`src/rtl/dct_avalon_master.sv`:
```
// -----------------------------------------------------------------------------
// dct_avalon_master
//
// Avalon-MM initiator that sequences one complete transform on an avalon_dct
// responder: on an accepted start it writes the fixed-point integer-bit count
// (address 2) and the log2 transform size (address 0). It then streams
// 2^log2n samples into address 1. Finally it reads coefficients 0..nout-1
// back and offers each one on a valid/ready output stream.
//
// Ports
//   Clock, ResetN          rising-edge clock, asynchronous active-low reset
//   start                  one-cycle request, honoured only while idle
//   cfg_m/log2n/nout       run configuration, latched on an accepted start
//   in_valid/ready/data    sample stream into the transform
//   av_*                   Avalon-MM initiator port towards the DCT
//   out_valid/ready        coefficient stream handshake
//   out_data/out_index     coefficient value and its index k
//   busy                   high whenever a run is in progress
//   err                    one-cycle pulse when a start had a bad config
// -----------------------------------------------------------------------------
module dct_avalon_master #(
  parameter int NBITS  = 16,
  parameter int ADDRW  = 8,
  parameter int MAXLOG = 6
) (
  input  logic             Clock,
  input  logic             ResetN,
  input  logic             start,
  input  logic [NBITS-1:0] cfg_m,
  input  logic [3:0]       cfg_log2n,
  input  logic [ADDRW-1:0] cfg_nout,
  input  logic             in_valid,
  output logic             in_ready,
  input  logic [NBITS-1:0] in_data,
  output logic [ADDRW-1:0] av_addr,
  output logic             av_read,
  output logic             av_write,
  output logic [NBITS-1:0] av_writedata,
  input  logic [NBITS-1:0] av_readdata,
  input  logic             av_done,
  output logic             out_valid,
  input  logic             out_ready,
  output logic [NBITS-1:0] out_data,
  output logic [ADDRW-1:0] out_index,
  output logic             busy,
  output logic             err
);

  typedef enum logic [2:0] {
    S_IDLE    = 3'd0,
    S_WR_M    = 3'd1,
    S_WR_SIZE = 3'd2,
    S_WR_SAMP = 3'd3,
    S_RD_REQ  = 3'd4,
    S_OUT     = 3'd5
  } state_t;

  // Sample counter carries one extra bit so a full 2^MAXLOG load does not wrap.
  localparam int CW = MAXLOG + 1;

  localparam logic [ADDRW-1:0] ADDR_SIZE = {ADDRW{1'b0}};
  localparam logic [ADDRW-1:0] ADDR_SAMP = {{(ADDRW-1){1'b0}}, 1'b1};
  localparam logic [ADDRW-1:0] ADDR_M    = {{(ADDRW-2){1'b0}}, 2'b10};
  localparam logic [ADDRW-1:0] ONE_A     = {{(ADDRW-1){1'b0}}, 1'b1};
  localparam logic [CW-1:0]    ONE_C     = {{(CW-1){1'b0}}, 1'b1};

  state_t           state_r;
  logic [3:0]       log2n_r;
  logic [ADDRW-1:0] nout_r;
  logic [ADDRW-1:0] k_r;
  logic [CW-1:0]    cnt_r;
  logic [ADDRW-1:0] addr_r;
  logic             read_r;
  logic             cfg_wr_r;
  logic [NBITS-1:0] cfg_wdata_r;
  logic             out_valid_r;
  logic [NBITS-1:0] out_data_r;
  logic [ADDRW-1:0] out_index_r;
  logic             busy_r;
  logic             err_r;

  logic             cfg_ok_s;
  logic [ADDRW:0]   nmax_s;
  logic [CW-1:0]    nsamp_s;
  logic [CW-1:0]    cnt_next_s;
  logic [ADDRW-1:0] k_next_s;
  logic             samp_phase_s;

  assign nmax_s       = {{ADDRW{1'b0}}, 1'b1} << cfg_log2n;
  assign nsamp_s      = ONE_C << log2n_r;
  assign cnt_next_s   = cnt_r + ONE_C;
  assign k_next_s     = k_r + ONE_A;
  assign samp_phase_s = (state_r == S_WR_SAMP);

  // Validate the requested configuration before a run is allowed to begin.
  always_comb begin
    cfg_ok_s = 1'b1;
    if ((cfg_log2n == 4'd0) || (cfg_log2n > 4'(MAXLOG)) ||
        (cfg_nout == {ADDRW{1'b0}}) || ({1'b0, cfg_nout} > nmax_s)) begin
      cfg_ok_s = 1'b0;
    end else begin
      cfg_ok_s = 1'b1;
    end
  end

  // During sample streaming the write strobe and data follow the input stream
  // directly so a sample is written in the same cycle it is accepted.
  assign in_ready     = samp_phase_s;
  assign av_write     = samp_phase_s ? in_valid : cfg_wr_r;
  assign av_writedata = samp_phase_s ? in_data  : cfg_wdata_r;
  assign av_addr      = addr_r;
  assign av_read      = read_r;
  assign out_valid    = out_valid_r;
  assign out_data     = out_data_r;
  assign out_index    = out_index_r;
  assign busy         = busy_r;
  assign err          = err_r;

  // Run sequencer: config writes, sample load, then read/present per coefficient.
  always_ff @(posedge Clock or negedge ResetN) begin
    if (!ResetN) begin
      state_r     <= S_IDLE;
      log2n_r     <= 4'd0;
      nout_r      <= {ADDRW{1'b0}};
      k_r         <= {ADDRW{1'b0}};
      cnt_r       <= {CW{1'b0}};
      addr_r      <= {ADDRW{1'b0}};
      read_r      <= 1'b0;
      cfg_wr_r    <= 1'b0;
      cfg_wdata_r <= {NBITS{1'b0}};
      out_valid_r <= 1'b0;
      out_data_r  <= {NBITS{1'b0}};
      out_index_r <= {ADDRW{1'b0}};
      busy_r      <= 1'b0;
      err_r       <= 1'b0;
    end else begin
      err_r <= 1'b0;
      case (state_r)
        S_IDLE: begin
          if (start && cfg_ok_s) begin
            log2n_r     <= cfg_log2n;
            nout_r      <= cfg_nout;
            k_r         <= {ADDRW{1'b0}};
            cnt_r       <= {CW{1'b0}};
            addr_r      <= ADDR_M;
            cfg_wr_r    <= 1'b1;
            cfg_wdata_r <= cfg_m;
            busy_r      <= 1'b1;
            state_r     <= S_WR_M;
          end else if (start) begin
            err_r <= 1'b1;
          end
        end
        S_WR_M: begin
          addr_r      <= ADDR_SIZE;
          cfg_wdata_r <= {{(NBITS-4){1'b0}}, log2n_r};
          state_r     <= S_WR_SIZE;
        end
        S_WR_SIZE: begin
          addr_r      <= ADDR_SAMP;
          cfg_wr_r    <= 1'b0;
          cfg_wdata_r <= {NBITS{1'b0}};
          state_r     <= S_WR_SAMP;
        end
        S_WR_SAMP: begin
          if (in_valid && (cnt_next_s == nsamp_s)) begin
            cnt_r   <= {CW{1'b0}};
            addr_r  <= k_r;
            read_r  <= 1'b1;
            state_r <= S_RD_REQ;
          end else if (in_valid) begin
            cnt_r <= cnt_next_s;
          end
        end
        S_RD_REQ: begin
          // Address and read stay put until the responder answers.
          if (av_done) begin
            out_data_r  <= av_readdata;
            out_index_r <= k_r;
            out_valid_r <= 1'b1;
            read_r      <= 1'b0;
            state_r     <= S_OUT;
          end
        end
        S_OUT: begin
          if (out_ready && (k_next_s == nout_r)) begin
            out_valid_r <= 1'b0;
            addr_r      <= {ADDRW{1'b0}};
            busy_r      <= 1'b0;
            state_r     <= S_IDLE;
          end else if (out_ready) begin
            out_valid_r <= 1'b0;
            k_r         <= k_next_s;
            addr_r      <= k_next_s;
            read_r      <= 1'b1;
            state_r     <= S_RD_REQ;
          end
        end
        default: begin
          read_r      <= 1'b0;
          cfg_wr_r    <= 1'b0;
          out_valid_r <= 1'b0;
          busy_r      <= 1'b0;
          state_r     <= S_IDLE;
        end
      endcase
    end
  end

endmodule

```
`config.mk`:
```
export PLATFORM = asap7
export DESIGN_NAME = dct_avalon_master
export DESIGN_NICKNAME = d
export VERILOG_FILES = /design/src/rtl/dct_avalon_master.sv
export SDC_FILE = /design/constraint.sdc
export NUM_CORES = 1
export LEC_CHECK = 0
export ABC_CLOCK_PERIOD_IN_PS = 800
export BUFFER_PORTS_ARGS = -buffer_cell BUFx3_ASAP7_75t_R
export CAP_MARGIN = 20
export CORE_MARGIN = 1
export CORE_UTILIZATION = 45
export CORNER = WC
export CTS_CLUSTER_DIAMETER = 20
export DETAILED_ROUTE_END_ITERATION = 16
export PLACE_DENSITY = 0.72
export SYNTH_ARGS = -nofsm -noshare
export SYNTH_HDL_FRONTEND = slang
export SYNTH_SLANG_ARGS = --single-unit
```
`constraint.sdc`:
```
# times in ps, capacitances in fF
create_clock -name Clock -period 800 [get_ports Clock]
set_input_delay 160 -clock Clock [delete_from_list [all_inputs] [get_ports Clock]]
set_output_delay 160 -clock Clock [all_outputs]
set_load 2 [all_outputs]
```
==> run summary, run 1 <==
Status -> finished, final reports clean
First-pass GRT wire length -> 2660 um
CP required -> 640 ps
CP dominant cell by count -> INVx1
DPL Wire Length -> 1280 um
Placer Congestion -> 0.563
Distinct cell type count after synthesis -> 41
Global route total overflow -> 0
Switch share -> 38.6%
Die Ht -> 15.2 um
Crit-path leading delay family -> buffers and inverters
Clk root buf -> BUFx4
Average cell area after synthesis -> 0.132 um2
CTS tree -> built
Initial core utilization -> 46.0%
CTS max path bufs -> 2
Critical setup path kind -> reg2out
Internal Power -> 312 uW
Pin count of the biggest net entering global routing -> 66
H-tree lvl count -> 3
Final number of setup-violating endpoints -> 0
Commonest non-fill, non-tap cell in the layout -> BUFx3
Setup TNS Final -> 0 ps
CTS clk-pin slew, worst paths -> 36 ps
Crit Reg-Reg Endpoint -> av_addr[7]
PostCTS Resize Cnt -> 0
Core box area -> 171 um2
Slew Viols, Final -> 0
I/O pin total -> 120
Min Hold Slack -> 84.8 ps
Max transition margin -> 21.4%
Hold Path Depth -> 2
Synth Cell Area -> 78.6 um2
Drt pass-1 iters -> 4
Fin nets -> 832
Die Width -> 15.2 um
PwrDens -> 5440 nW/um2
Full die area -> 232 um2
Max-cap check violation count -> 0
Post-route ant nets -> 0
Critical path, cell by cell -> INVx1 > OR3x2 > INVx1 > BUFx2 > AND2x2 > AO21x1 > BUFx3
Combinational share of power -> 55.9%
RSZ-0062 raised after global routing -> false
DP Cell Count -> 851
Port bufs -> 119
Vias -> 5922
Final cell count without fillers -> 867
Max stage delay on crit path -> 111 ps
Worst vdd ir -> 1420 uV
Vias in the first global route -> 5586
Post-synthesis sequential area ratio -> 40.0%
Hold Startpoint -> start
Critical path buffers and inverters -> 4
Worst r2r src -> cnt_r[0]
NetSw -> 197 uW
Sequential Power Share -> 32.0%
GRT Util Overall -> 8.82%
Fraction of registers with async set or reset after synthesis -> 100%
Final hold vios -> 0
Clock sinks -> 83
Reg2reg path depth -> 9
Final Cycle Share -> 91.8%
Rows -> 48
Final Util -> 54.9%
Number of diodes -> 0
Later-pin clock latency in the skew report -> 97 ps
Synthesis-to-layout area growth -> 19.3%
Worst Setup End Kind -> output port
Overall Power -> 510 uW
WHS Endpoint -> err
Worst-Margin Slew -> 252 ps
Hold Path Class -> in2reg
Syn Inst Count -> 594
CP Launch Type -> flop
DRT Wirelength -> 1680 um
Most frequently used flop master after synthesis -> DFFASRHQNx1
Clk_skew -> 8.50 ps
Arrival @ worst endpoint -> 574 ps
Post-CTS Setup Repair Bufs -> 0
Slowest-stage cell, CP -> OR3x2
Max FO, Critical Path -> 23
Static Leakage -> 0.972 uW
Clk network pwr share -> 12.1%
Fraction of layout cells with a size suffix above 1 -> 35.0%
FMAX -> 1360 MHz
Most frequent cells in the layout -> BUFx3, INVx1, DFFASRHQNx1, TIEHIx1, AO21x1
Yosys reg bits -> 83
Num CTS Buffers -> 9
Ys Warns -> 1
Initial DRC count -> 177
Min Tclk post-route -> 734 ps
Reg2reg setup slack -> 148 ps
Vias per cell -> 6.83
Wire length per cell -> 1.94 um
DRC -> 0
Hold Buf Count CTS -> 0
## metal layers
layer | GRT usage [%] | routed length (um) | up-vias | share of wire [%]
M7 | 0 | 0 | - | 0
M6 | 0 | 0 | 0 | 0
M5 | 3.00 | 76 | 0 | 4.5
M4 | 2.77 | 161 | 79 | 9.6
M3 | 17.6 | 819 | 338 | 49
M2 | 19.8 | 620 | 3250 | 37
M1 | - | - | 2255 | -
## state kept, by name (all words and copies together) (netlist names)
signal and flops:
cfg_wdata_r 16, out_data 16, av_addr 8, k_r 8, nout_r 8, out_index 8, cnt_r 7, log2n_r 4
state_r 3, av_read 1, busy 1, cfg_wr_r 1, err 1, out_valid 1
## power by group through the flow
stage	combinational, uW	sequential (uW)	clock [uW]
final	285	163	61.7
after CTS	285	163	62.5
after global routing	300	165	65.5
after floorplan	231	156	0
after detailed placement	284	165	0
after global placement	281	165	0
## kinds of logic (layout without fill, tap and decap cells)
kind of cell / count (synthesis) / in the layout / share of synthesized area, %
DFF: 83 / 83 / 40.0
and+or+nand+nor: 193 / 193 / 22.5
buffers and inverters: 134 / 229 / 10.0
other: 1 / 83 / 0.0556
xor gates and xnor gates: 21 / 21 / 4.30
AOI/OAI and AO/OA: 162 / 162 / 23.1
## through the flow
step	instance area, um2	setup WS [ps]
after floorplan	82.2	180
after global placement	91.9	120
after detailed placement	91.9	108
after CTS	93.7	63.6
after global routing	93.7	34.3
final	93.7	65.8
## cell usage after synthesis (3+ instances only)
library cell | instances | share of area, %
AO21x1 | 55 | 6.1
OA22x2 | 9 | 1.7
XNOR2x2 | 13 | 2.7
OR4x1 | 12 | 1.6
BUFx6f | 6 | 1.1
AO22x1 | 6 | 1.0
DFFASRHQNx1 | 83 | 40
AO221x1 | 6 | 1.1
XOR2x2 | 7 | 1.4
OAI21x1 | 14 | 2.1
OR2x2 | 7 | 0.78
OA21x2 | 30 | 3.9
AOI21x1 | 10 | 1.5
AND5x1 | 3 | 0.45
NAND2x1 | 37 | 4.1
BUFx2 | 38 | 3.5
AND3x1 | 23 | 2.6
AND4x1 | 8 | 1.0
OA211x2 | 7 | 1.0
AND2x2 | 39 | 4.3
OR3x1 | 24 | 2.7
NOR2x1 | 30 | 3.3
BUFx3 | 3 | 0.33
AO32x1 | 14 | 2.1
INVx1 | 85 | 4.7
## worst max-delay path by stage
stage                             from          endpoint  depth (start not counted)  slack [ps]
after floorplan           cfg_log2n[1]        av_addr[0]                          9         180
after global placement    cfg_log2n[2]         nout_r[6]                         10         120
after detailed placement  cfg_log2n[2]         nout_r[6]                         10         108
after CTS                   state_r[2]   av_writedata[2]                          7          64
after global routing        state_r[2]   av_writedata[2]                          7          34
final                       state_r[2]  av_writedata[11]                          7          66
## final cells by class
type,instances,area [um2]
Clock inverter,3,0.219
Timing Repair Buffer,128,11.1
Tap cell,96,2.80
Multi-Input combinational cell,376,39.2
Sequential cell,83,31.5
Clock buffer,13,1.57
Inverter,85,3.72
Fill cell,868,77.0
Tie cell,83,3.63
(Power assumes the default switching activity.)
==> inputs of run 2 (changes only) <==
- ABC_AREA: default -> 1
- CAP_MARGIN: 20 -> default
==> run 2 against run 1 <==
Core utilization shrank 0.37 points. Combinational power shrank 7%. Sequential power shrank 17%. Hold slack lost 4.4 ps. Clock skew shrank 0.38 ps. Non-clock buffer count shrank 1. Count of clock-buffer cells in the layout shrank 4. Final cell count grew 8.5%. Worst setup slack lost 20 ps. Sequential cell count is the same. Critical path type unchanged. Critical endpoint is now av_write.
==> run summary, run 2 <==
CP Launch Type -> flop
PwrDens -> 4580 nW/um2 (-16%)
Post-route ant nets -> 0 (unchanged)
Global route total overflow -> 0 (unchanged)
DP Area -> 98.2 um2 (+6.8%)
Slowest-stage cell, CP -> DFFASRHQNx1
DRT Wirelength -> 1600 um (-4.7%)
Vias -> 5933 (+0.19%)
Worst-Margin Slew -> 273 ps (+21.3 ps)
Core box area -> 183 um2 (+7.2%)
Wire length per cell -> 1.70 um (-12%)
Synthesis-to-layout area growth -> 19.9%
Hold Path Depth -> 3 (+1)
Pre-CTS setup slack -> 94.5 ps (-13.9 ps)
Final number of setup-violating endpoints -> 0 (unchanged)
I/O pin total -> 120 (unchanged)
Top cells by area, synth -> DFFASRHQNx1, OAI21x1, NOR2x1
Post-synthesis sequential area ratio -> 37.8% (-2.2 points)
Clk root buf -> BUFx4
Worst Setup End Kind -> output port
Pin count of the biggest net entering global routing -> 62 (-6.1%)
Largest area contributor in the netlist -> DFFASRHQNx1
Static Leakage -> 1.07 uW (+10%)
CTS tree -> built
Vias in the first global route -> 5537 (-0.88%)
NetSw -> 213 uW (+8.1%)
Critical setup path kind -> reg2out
Top cells by count, synth -> INVx1, DFFASRHQNx1, OAI21x1
Combinational share of power -> 58.1% (+2.2 points)
GRT Util Overall -> 8.12% (-0.70 points)
CTS max path bufs -> 2 (unchanged)
DP Cell Count -> 925 (+8.7%)
Sequential Power Share -> 29.5% (-2.5 points)
Status -> finished, final reports clean
Yosys reg bits -> 83 (unchanged)
Commonest non-fill, non-tap cell in the layout -> BUFx3
Number of diodes -> 0 (unchanged)
RSZ-0062 raised after global routing -> false
Full die area -> 243 um2 (+5.0%)
Internal Power -> 243 uW (-22%)
Distinct cell type count after synthesis -> 33 (-20%)
Die Ht -> 15.6 um (+2.5%)
CP required -> 640 ps (about the same)
Synth Cell Area -> 83.2 um2 (+5.8%)
Port bufs -> 119 (unchanged)
H-tree lvl count -> 3 (unchanged)
Setup ws final -> 45.7 ps (-20.0 ps)
Rows -> 50 (+4.2%)
Final Instance Area -> 99.8 um2 (+6.4%)
Ys Warns -> 1 (unchanged)
Num CTS Buffers -> 9 (unchanged)
Clock sinks -> 83 (unchanged)
DPL Wire Length -> 1250 um (-2.5%)
Reg2reg setup slack -> 156 ps (+8 ps)
Crit Reg-Reg Endpoint -> k_r[0]
Hold Path Class -> in2reg
Switch share -> 46.6% (+8.0 points)
Vias per cell -> 6.30 (-7.7%)
Max stage delay on crit path -> 136 ps (+25 ps)
Max-cap check violation count -> 0 (unchanged)
Hold Buf Count CTS -> 0 (unchanged)
PostCTS Resize Cnt -> 0 (unchanged)
WHS Endpoint -> cfg_wdata_r[15]
Final hold vios -> 0 (unchanged)
Placer Congestion -> 0.544 (-3.3%)
First-pass GRT wire length -> 2600 um (-2.3%)
Cell with the most instances after synthesis -> INVx1
DRC -> 0 (unchanged)
Overall Power -> 457 uW (-10%)
Fraction of registers with async set or reset after synthesis -> 100% (unchanged)
Reg2reg path depth -> 9 (unchanged)
Syn Inst Count -> 640 (+7.7%)
Area share of the largest cell type after synthesis -> 37.8% (-2.2 points)
CTS clk-pin slew, worst paths -> 43 ps (+6 ps)
Final Cycle Share -> 94.3% (+2.5 points)
Min Tclk post-route -> 754 ps (+20.0 ps)
Worst r2r src -> k_r[1]
FMAX -> 1330 MHz (-2.7%)
Fin nets -> 902 (+8.4%)
Max FO, Critical Path -> 10 (-57%)
Final cell count without fillers -> 941 (+8.5%)
Initial core utilization -> 45.5% (-0.57 points)
Clk network pwr share -> 12.4% (+0.3 points)
Worst vdd ir -> 1590 uV (+12%)
Critical path, cell by cell -> INVx1 > NAND2x1 > NOR2x1 > INVx1 > AO21x1 > BUFx3
Setup TNS Final -> 0 ps (unchanged)
Post-CTS Setup Repair Bufs -> 0 (unchanged)
Die Width -> 15.6 um (+2.5%)
Slew Viols, Final -> 0 (unchanged)
Average cell area after synthesis -> 0.130 um2 (-1.8%)
Most frequently used flop master after synthesis -> DFFASRHQNx1
Initial DRC count -> 109 (-38%)
Later-pin clock latency in the skew report -> 96 ps (about the same)
Hold Startpoint -> cfg_m[15]
Clk_skew -> 8.11 ps (-0.383 ps)
Max transition margin -> 14.7% (-6.7 points)
CP dominant cell by count -> INVx1
Arrival @ worst endpoint -> 594 ps (+20 ps)
Drt pass-1 iters -> 3 (-1)
Most frequent cells in the layout -> BUFx3, INVx1, DFFASRHQNx1, TIEHIx1, OAI21x1
Fraction of layout cells with a size suffix above 1 -> 25.7% (-9.3 points)
Filler cells -> 1010 (+16%)
run 2: changes by cell type after synthesis, sizes merged, moves of 10 or more:
cell | before | now
OR3 | 26 | 12
OA21 | 30 | 6
AO32 | 14 | 4
OAI22 | 0 | 12
OAI21 | 14 | 72
AND2 | 39 | 17
XNOR2 | 14 | 3
BUF | 49 | 24
NAND3 | 1 | 14
INV | 85 | 123
NOR2 | 31 | 68
NAND2 | 37 | 64
run 2: final cells by class:
| type | instances | area (um2) | share of cell area [%] |
|---|---|---|---|
| clock buffers | 9 | 0.919 | 0.921 |
| clock inverters | 7 | 0.642 | 0.643 |
| inverters | 123 | 5.54 | 5.55 |
| multi-input cells | 409 | 43.6 | 43.7 |
| flip-flops and latches | 83 | 31.5 | 31.5 |
| well taps | 100 | 2.92 | 2.92 |
| tie cells | 83 | 3.63 | 3.64 |
| repair buffers | 127 | 11.1 | 11.1 |
run 2: power by group through the flow:
stage	registers (uW)	logic [uW]	clock network [uW]
global placement	137	266	0
finish	135	266	56.6
detailed placement	137	267	0
global route	136	280	60.4
floorplan	132	216	0
CTS	135	268	57.0
run 2: worst max-delay path, delay by kind of cell (launching register included):
kind | cells | cell delay [ps]
buf+inv | 3 | 187
flops | 1 | 136
simple gates | 2 | 119
compound gates | 1 | 55
run 2: metrics by stage:
step,utilization (%),hold slack [ps]
after floorplan,-,79.9
after global placement,53.7,84.5
after detailed placement,53.7,85.6
after CTS,54.5,76.9
after global routing,54.5,73.3
final,54.5,80.4
run 2: kinds of logic (layout without fill, tap and decap cells):
family	after synthesis	count (layout)	synth area share [%]
and+or+nand+nor	216	216	25.9
AOI/OAI and AO/OA	175	175	23.0
buffers and inverters	147	266	9.75
DFF	83	83	37.8
xor gates and xnor gates	17	17	3.30
adders and majority gates	1	1	0.158
other	1	83	0.0526
run 2: worst max path at each step:
stage                             from         endpoint  slack [ps]  cells after the start
after floorplan           cfg_log2n[0]   cfg_wdata_r[0]         206                     15
after global placement    cfg_log2n[3]  cfg_wdata_r[15]         106                     14
after detailed placement  cfg_log2n[3]  cfg_wdata_r[10]          95                     14
after CTS                   state_r[1]         av_write          46                      6
after global routing        state_r[1]         av_write          14                      6
final                       state_r[1]         av_write          46                      6
run 2: layer usage:
metal,share of wire [%],GRT usage (%),vias up,routed length (um)
M5,4.3,2.85,0,68
M3,47,15.4,298,748
M6,0,0,0,0
M1,-,-,2354,-
M4,8.1,2.25,69,130
M2,41,19.4,3212,651
M7,0,0,-,0
==> inputs of run 3 (changes only) <==
- ABC_AREA: 1 -> default
- SLEW_MARGIN: default -> 20
==> run 3 against run 2 <==
Critical path depth increased by 1. Routed wire length increased by 5.0%. Register-to-register slack got worse by 9 ps. Non-clock buffer count increased by 5. Via count increased by 0.59%. Final cell count decreased by 7.4%. Sequential power increased by 21%. Maximum frequency increased by 2.7%. Largest cell class unchanged. Largest power group unchanged.
==> run summary, run 3 (synthesized netlist as in run 1, its figures left out) <==
Status -> finished, final reports clean
Global route total overflow -> 0 (unchanged)
Hold Buf Count CTS -> 0 (unchanged)
Final Util -> 55.4% (+0.84 points)
DPL Wire Length -> 1280 um (+2.5%)
CTS max path bufs -> 2 (unchanged)
Worst r2r src -> cnt_r[0]
Later-pin clock latency in the skew report -> 97 ps (about the same)
Initial DRC count -> 173 (+59%)
Slew Viols, Final -> 0 (unchanged)
Wire length per cell -> 1.93 um (+13%)
Clk network pwr share -> 12.1% (-0.3 points)
Clk root buf -> BUFx4
Clock sinks -> 83 (unchanged)
Die Ht -> 15.2 um (-2.4%)
NetSw -> 197 uW (-7.5%)
DRC -> 0 (unchanged)
Worst vdd ir -> 1420 uV (-11%)
Post-route ant nets -> 0 (unchanged)
CTS clk-pin slew, worst paths -> 39 ps (-3 ps)
Min Hold Slack -> 62.7 ps (-17.6 ps)
I/O pin total -> 120 (unchanged)
Rows -> 48 (-4.0%)
PostCTS Resize Cnt -> 0 (unchanged)
Switch share -> 38.5% (-8.0 points)
Final hold vios -> 0 (unchanged)
Min Tclk post-route -> 734 ps (-20.0 ps)
Vias per cell -> 6.85 (+8.7%)
Critical setup path kind -> reg2out
Most frequent cells in the layout -> BUFx3, INVx1, DFFASRHQNx1, TIEHIx1, AO21x1
Filler cells -> 864 (-14%)
Max transition margin -> 33.1% (+18 points)
Placer Congestion -> 0.563 (+3.4%)
Port bufs -> 119 (unchanged)
Pre-CTS setup slack -> 108 ps (+13.9 ps)
FMAX -> 1360 MHz (+2.7%)
Num CTS Buffers -> 9 (unchanged)
Slowest-stage cell, CP -> OR3x2
H-tree lvl count -> 3 (unchanged)
Combinational share of power -> 56.0% (-2.1 points)
First-pass GRT wire length -> 2660 um (+2.4%)
Full die area -> 232 um2 (-4.8%)
Static Leakage -> 0.990 uW (-7.5%)
Final Cycle Share -> 91.8% (-2.5 points)
Pin count of the biggest net entering global routing -> 66 (+6.5%)
Final number of setup-violating endpoints -> 0 (unchanged)
Sequential Power Share -> 31.9% (+2.4 points)
CP dominant cell by count -> INVx1
Worst Setup End Kind -> output port
RSZ-0062 raised after global routing -> false
Critical path buffers and inverters -> 4 (+1)
Number of diodes -> 0 (unchanged)
Synthesis-to-layout area growth -> 20.3%
Vias -> 5968 (+0.59%)
Fraction of layout cells with a size suffix above 1 -> 35.4% (+9.7 points)
Die Width -> 15.2 um (-2.4%)
Hold Path Class -> in2async
Internal Power -> 313 uW (+29%)
Max FO, Critical Path -> 23 (+13)
GRT Util Overall -> 8.82% (+0.70 points)
Setup TNS Final -> 0 ps (unchanged)
Clk_skew -> 8.05 ps (-0.0606 ps)
CTS tree -> built
Critical path, cell by cell -> INVx1 > OR3x2 > INVx1 > BUFx2 > AND2x2 > AO21x1 > BUFx3
Max stage delay on crit path -> 111 ps (-25 ps)
Max-cap check violation count -> 0 (unchanged)
DRT Wirelength -> 1680 um (+5.0%)
CP required -> 640 ps (about the same)
Arrival @ worst endpoint -> 574 ps (-20 ps)
Commonest non-fill, non-tap cell in the layout -> BUFx3
Worst-Margin Slew -> 214 ps (-58.9 ps)
Post-CTS Setup Repair Bufs -> 0 (unchanged)
Initial core utilization -> 46.0% (+0.57 points)
Overall Power -> 511 uW (+12%)
Critical Path Source -> state_r[2]
CP Launch Type -> flop
Drt pass-1 iters -> 4 (+1)
Vias in the first global route -> 5586 (+0.88%)
PwrDens -> 5400 nW/um2 (+18%)
Core box area -> 171 um2 (-6.7%)
Setup ws final -> 65.7 ps (+20.0 ps)
Crit-path leading delay family -> buffers and inverters
Fin nets -> 836 (-7.3%)
run 3: cell count changes in the layout (fill, tap and decap cells not counted), sizes merged, moves of 13 or more:
cell,before,now
OAI21,72,14
OR3,12,26
OA21,6,30
NOR2,68,31
AND2,17,39
INV,130,88
NAND3,14,1
NAND2,64,37
run 3: metal layers:
metal / up-vias / wire length, um / GRT usage, %
M7: - / 0 / 0
M6: 0 / 0 / 0
M5: 0 / 76 / 3.00
M4: 79 / 162 / 2.77
M3: 373 / 825 / 17.6
M2: 3253 / 615 / 19.8
M1: 2263 / - / -
run 3: final timing paths:
| check | cells after the start | slack [ps] | endpoint |
|---|---|---|---|
| min in group Clock | 2 | 85 | err |
| setup reg to reg | 9 | 147 | av_addr[4] |
| setup / recovery | 7 | 66 | av_writedata[11] |
| hold / removal | 1 | 63 | out_data[0] |
| hold reg to reg | 1 | 85 | av_addr[3] |
| max in group asynchronous | 3 | 566 | cfg_wdata_r[13] |
run 3: layout make-up:
cell class / count / area [um2] / area share [%]
clock inverters: 3 / 0.219 / 0.231
clock buffers: 13 / 1.57 / 1.67
multi-input cells: 376 / 39.2 / 41.5
well taps: 96 / 2.80 / 2.96
repair buffers: 132 / 11.9 / 12.6
flip-flops and latches: 83 / 31.5 / 33.3
tie cells: 83 / 3.63 / 3.84
inverters: 85 / 3.72 / 3.93
run 3: power by group through the flow:
stage          Sequential, uW  Combinational [uW]  Clock (uW)
2_1_floorplan             156                 231           0
5_1_grt                   165                 301        65.5
3_3_place_gp              165                 281           0
4_1_cts                   163                 285        62.5
6_report                  163                 286        61.6
3_5_place_dp              165                 284           0
run 3: per-stage QoR:
step | area, um2 | cells
global placement | 91.9 | 851
CTS | 93.7 | 867
global route | 94.6 | 871
detailed placement | 91.9 | 851
floorplan | 82.2 | 676
finish | 94.6 | 871
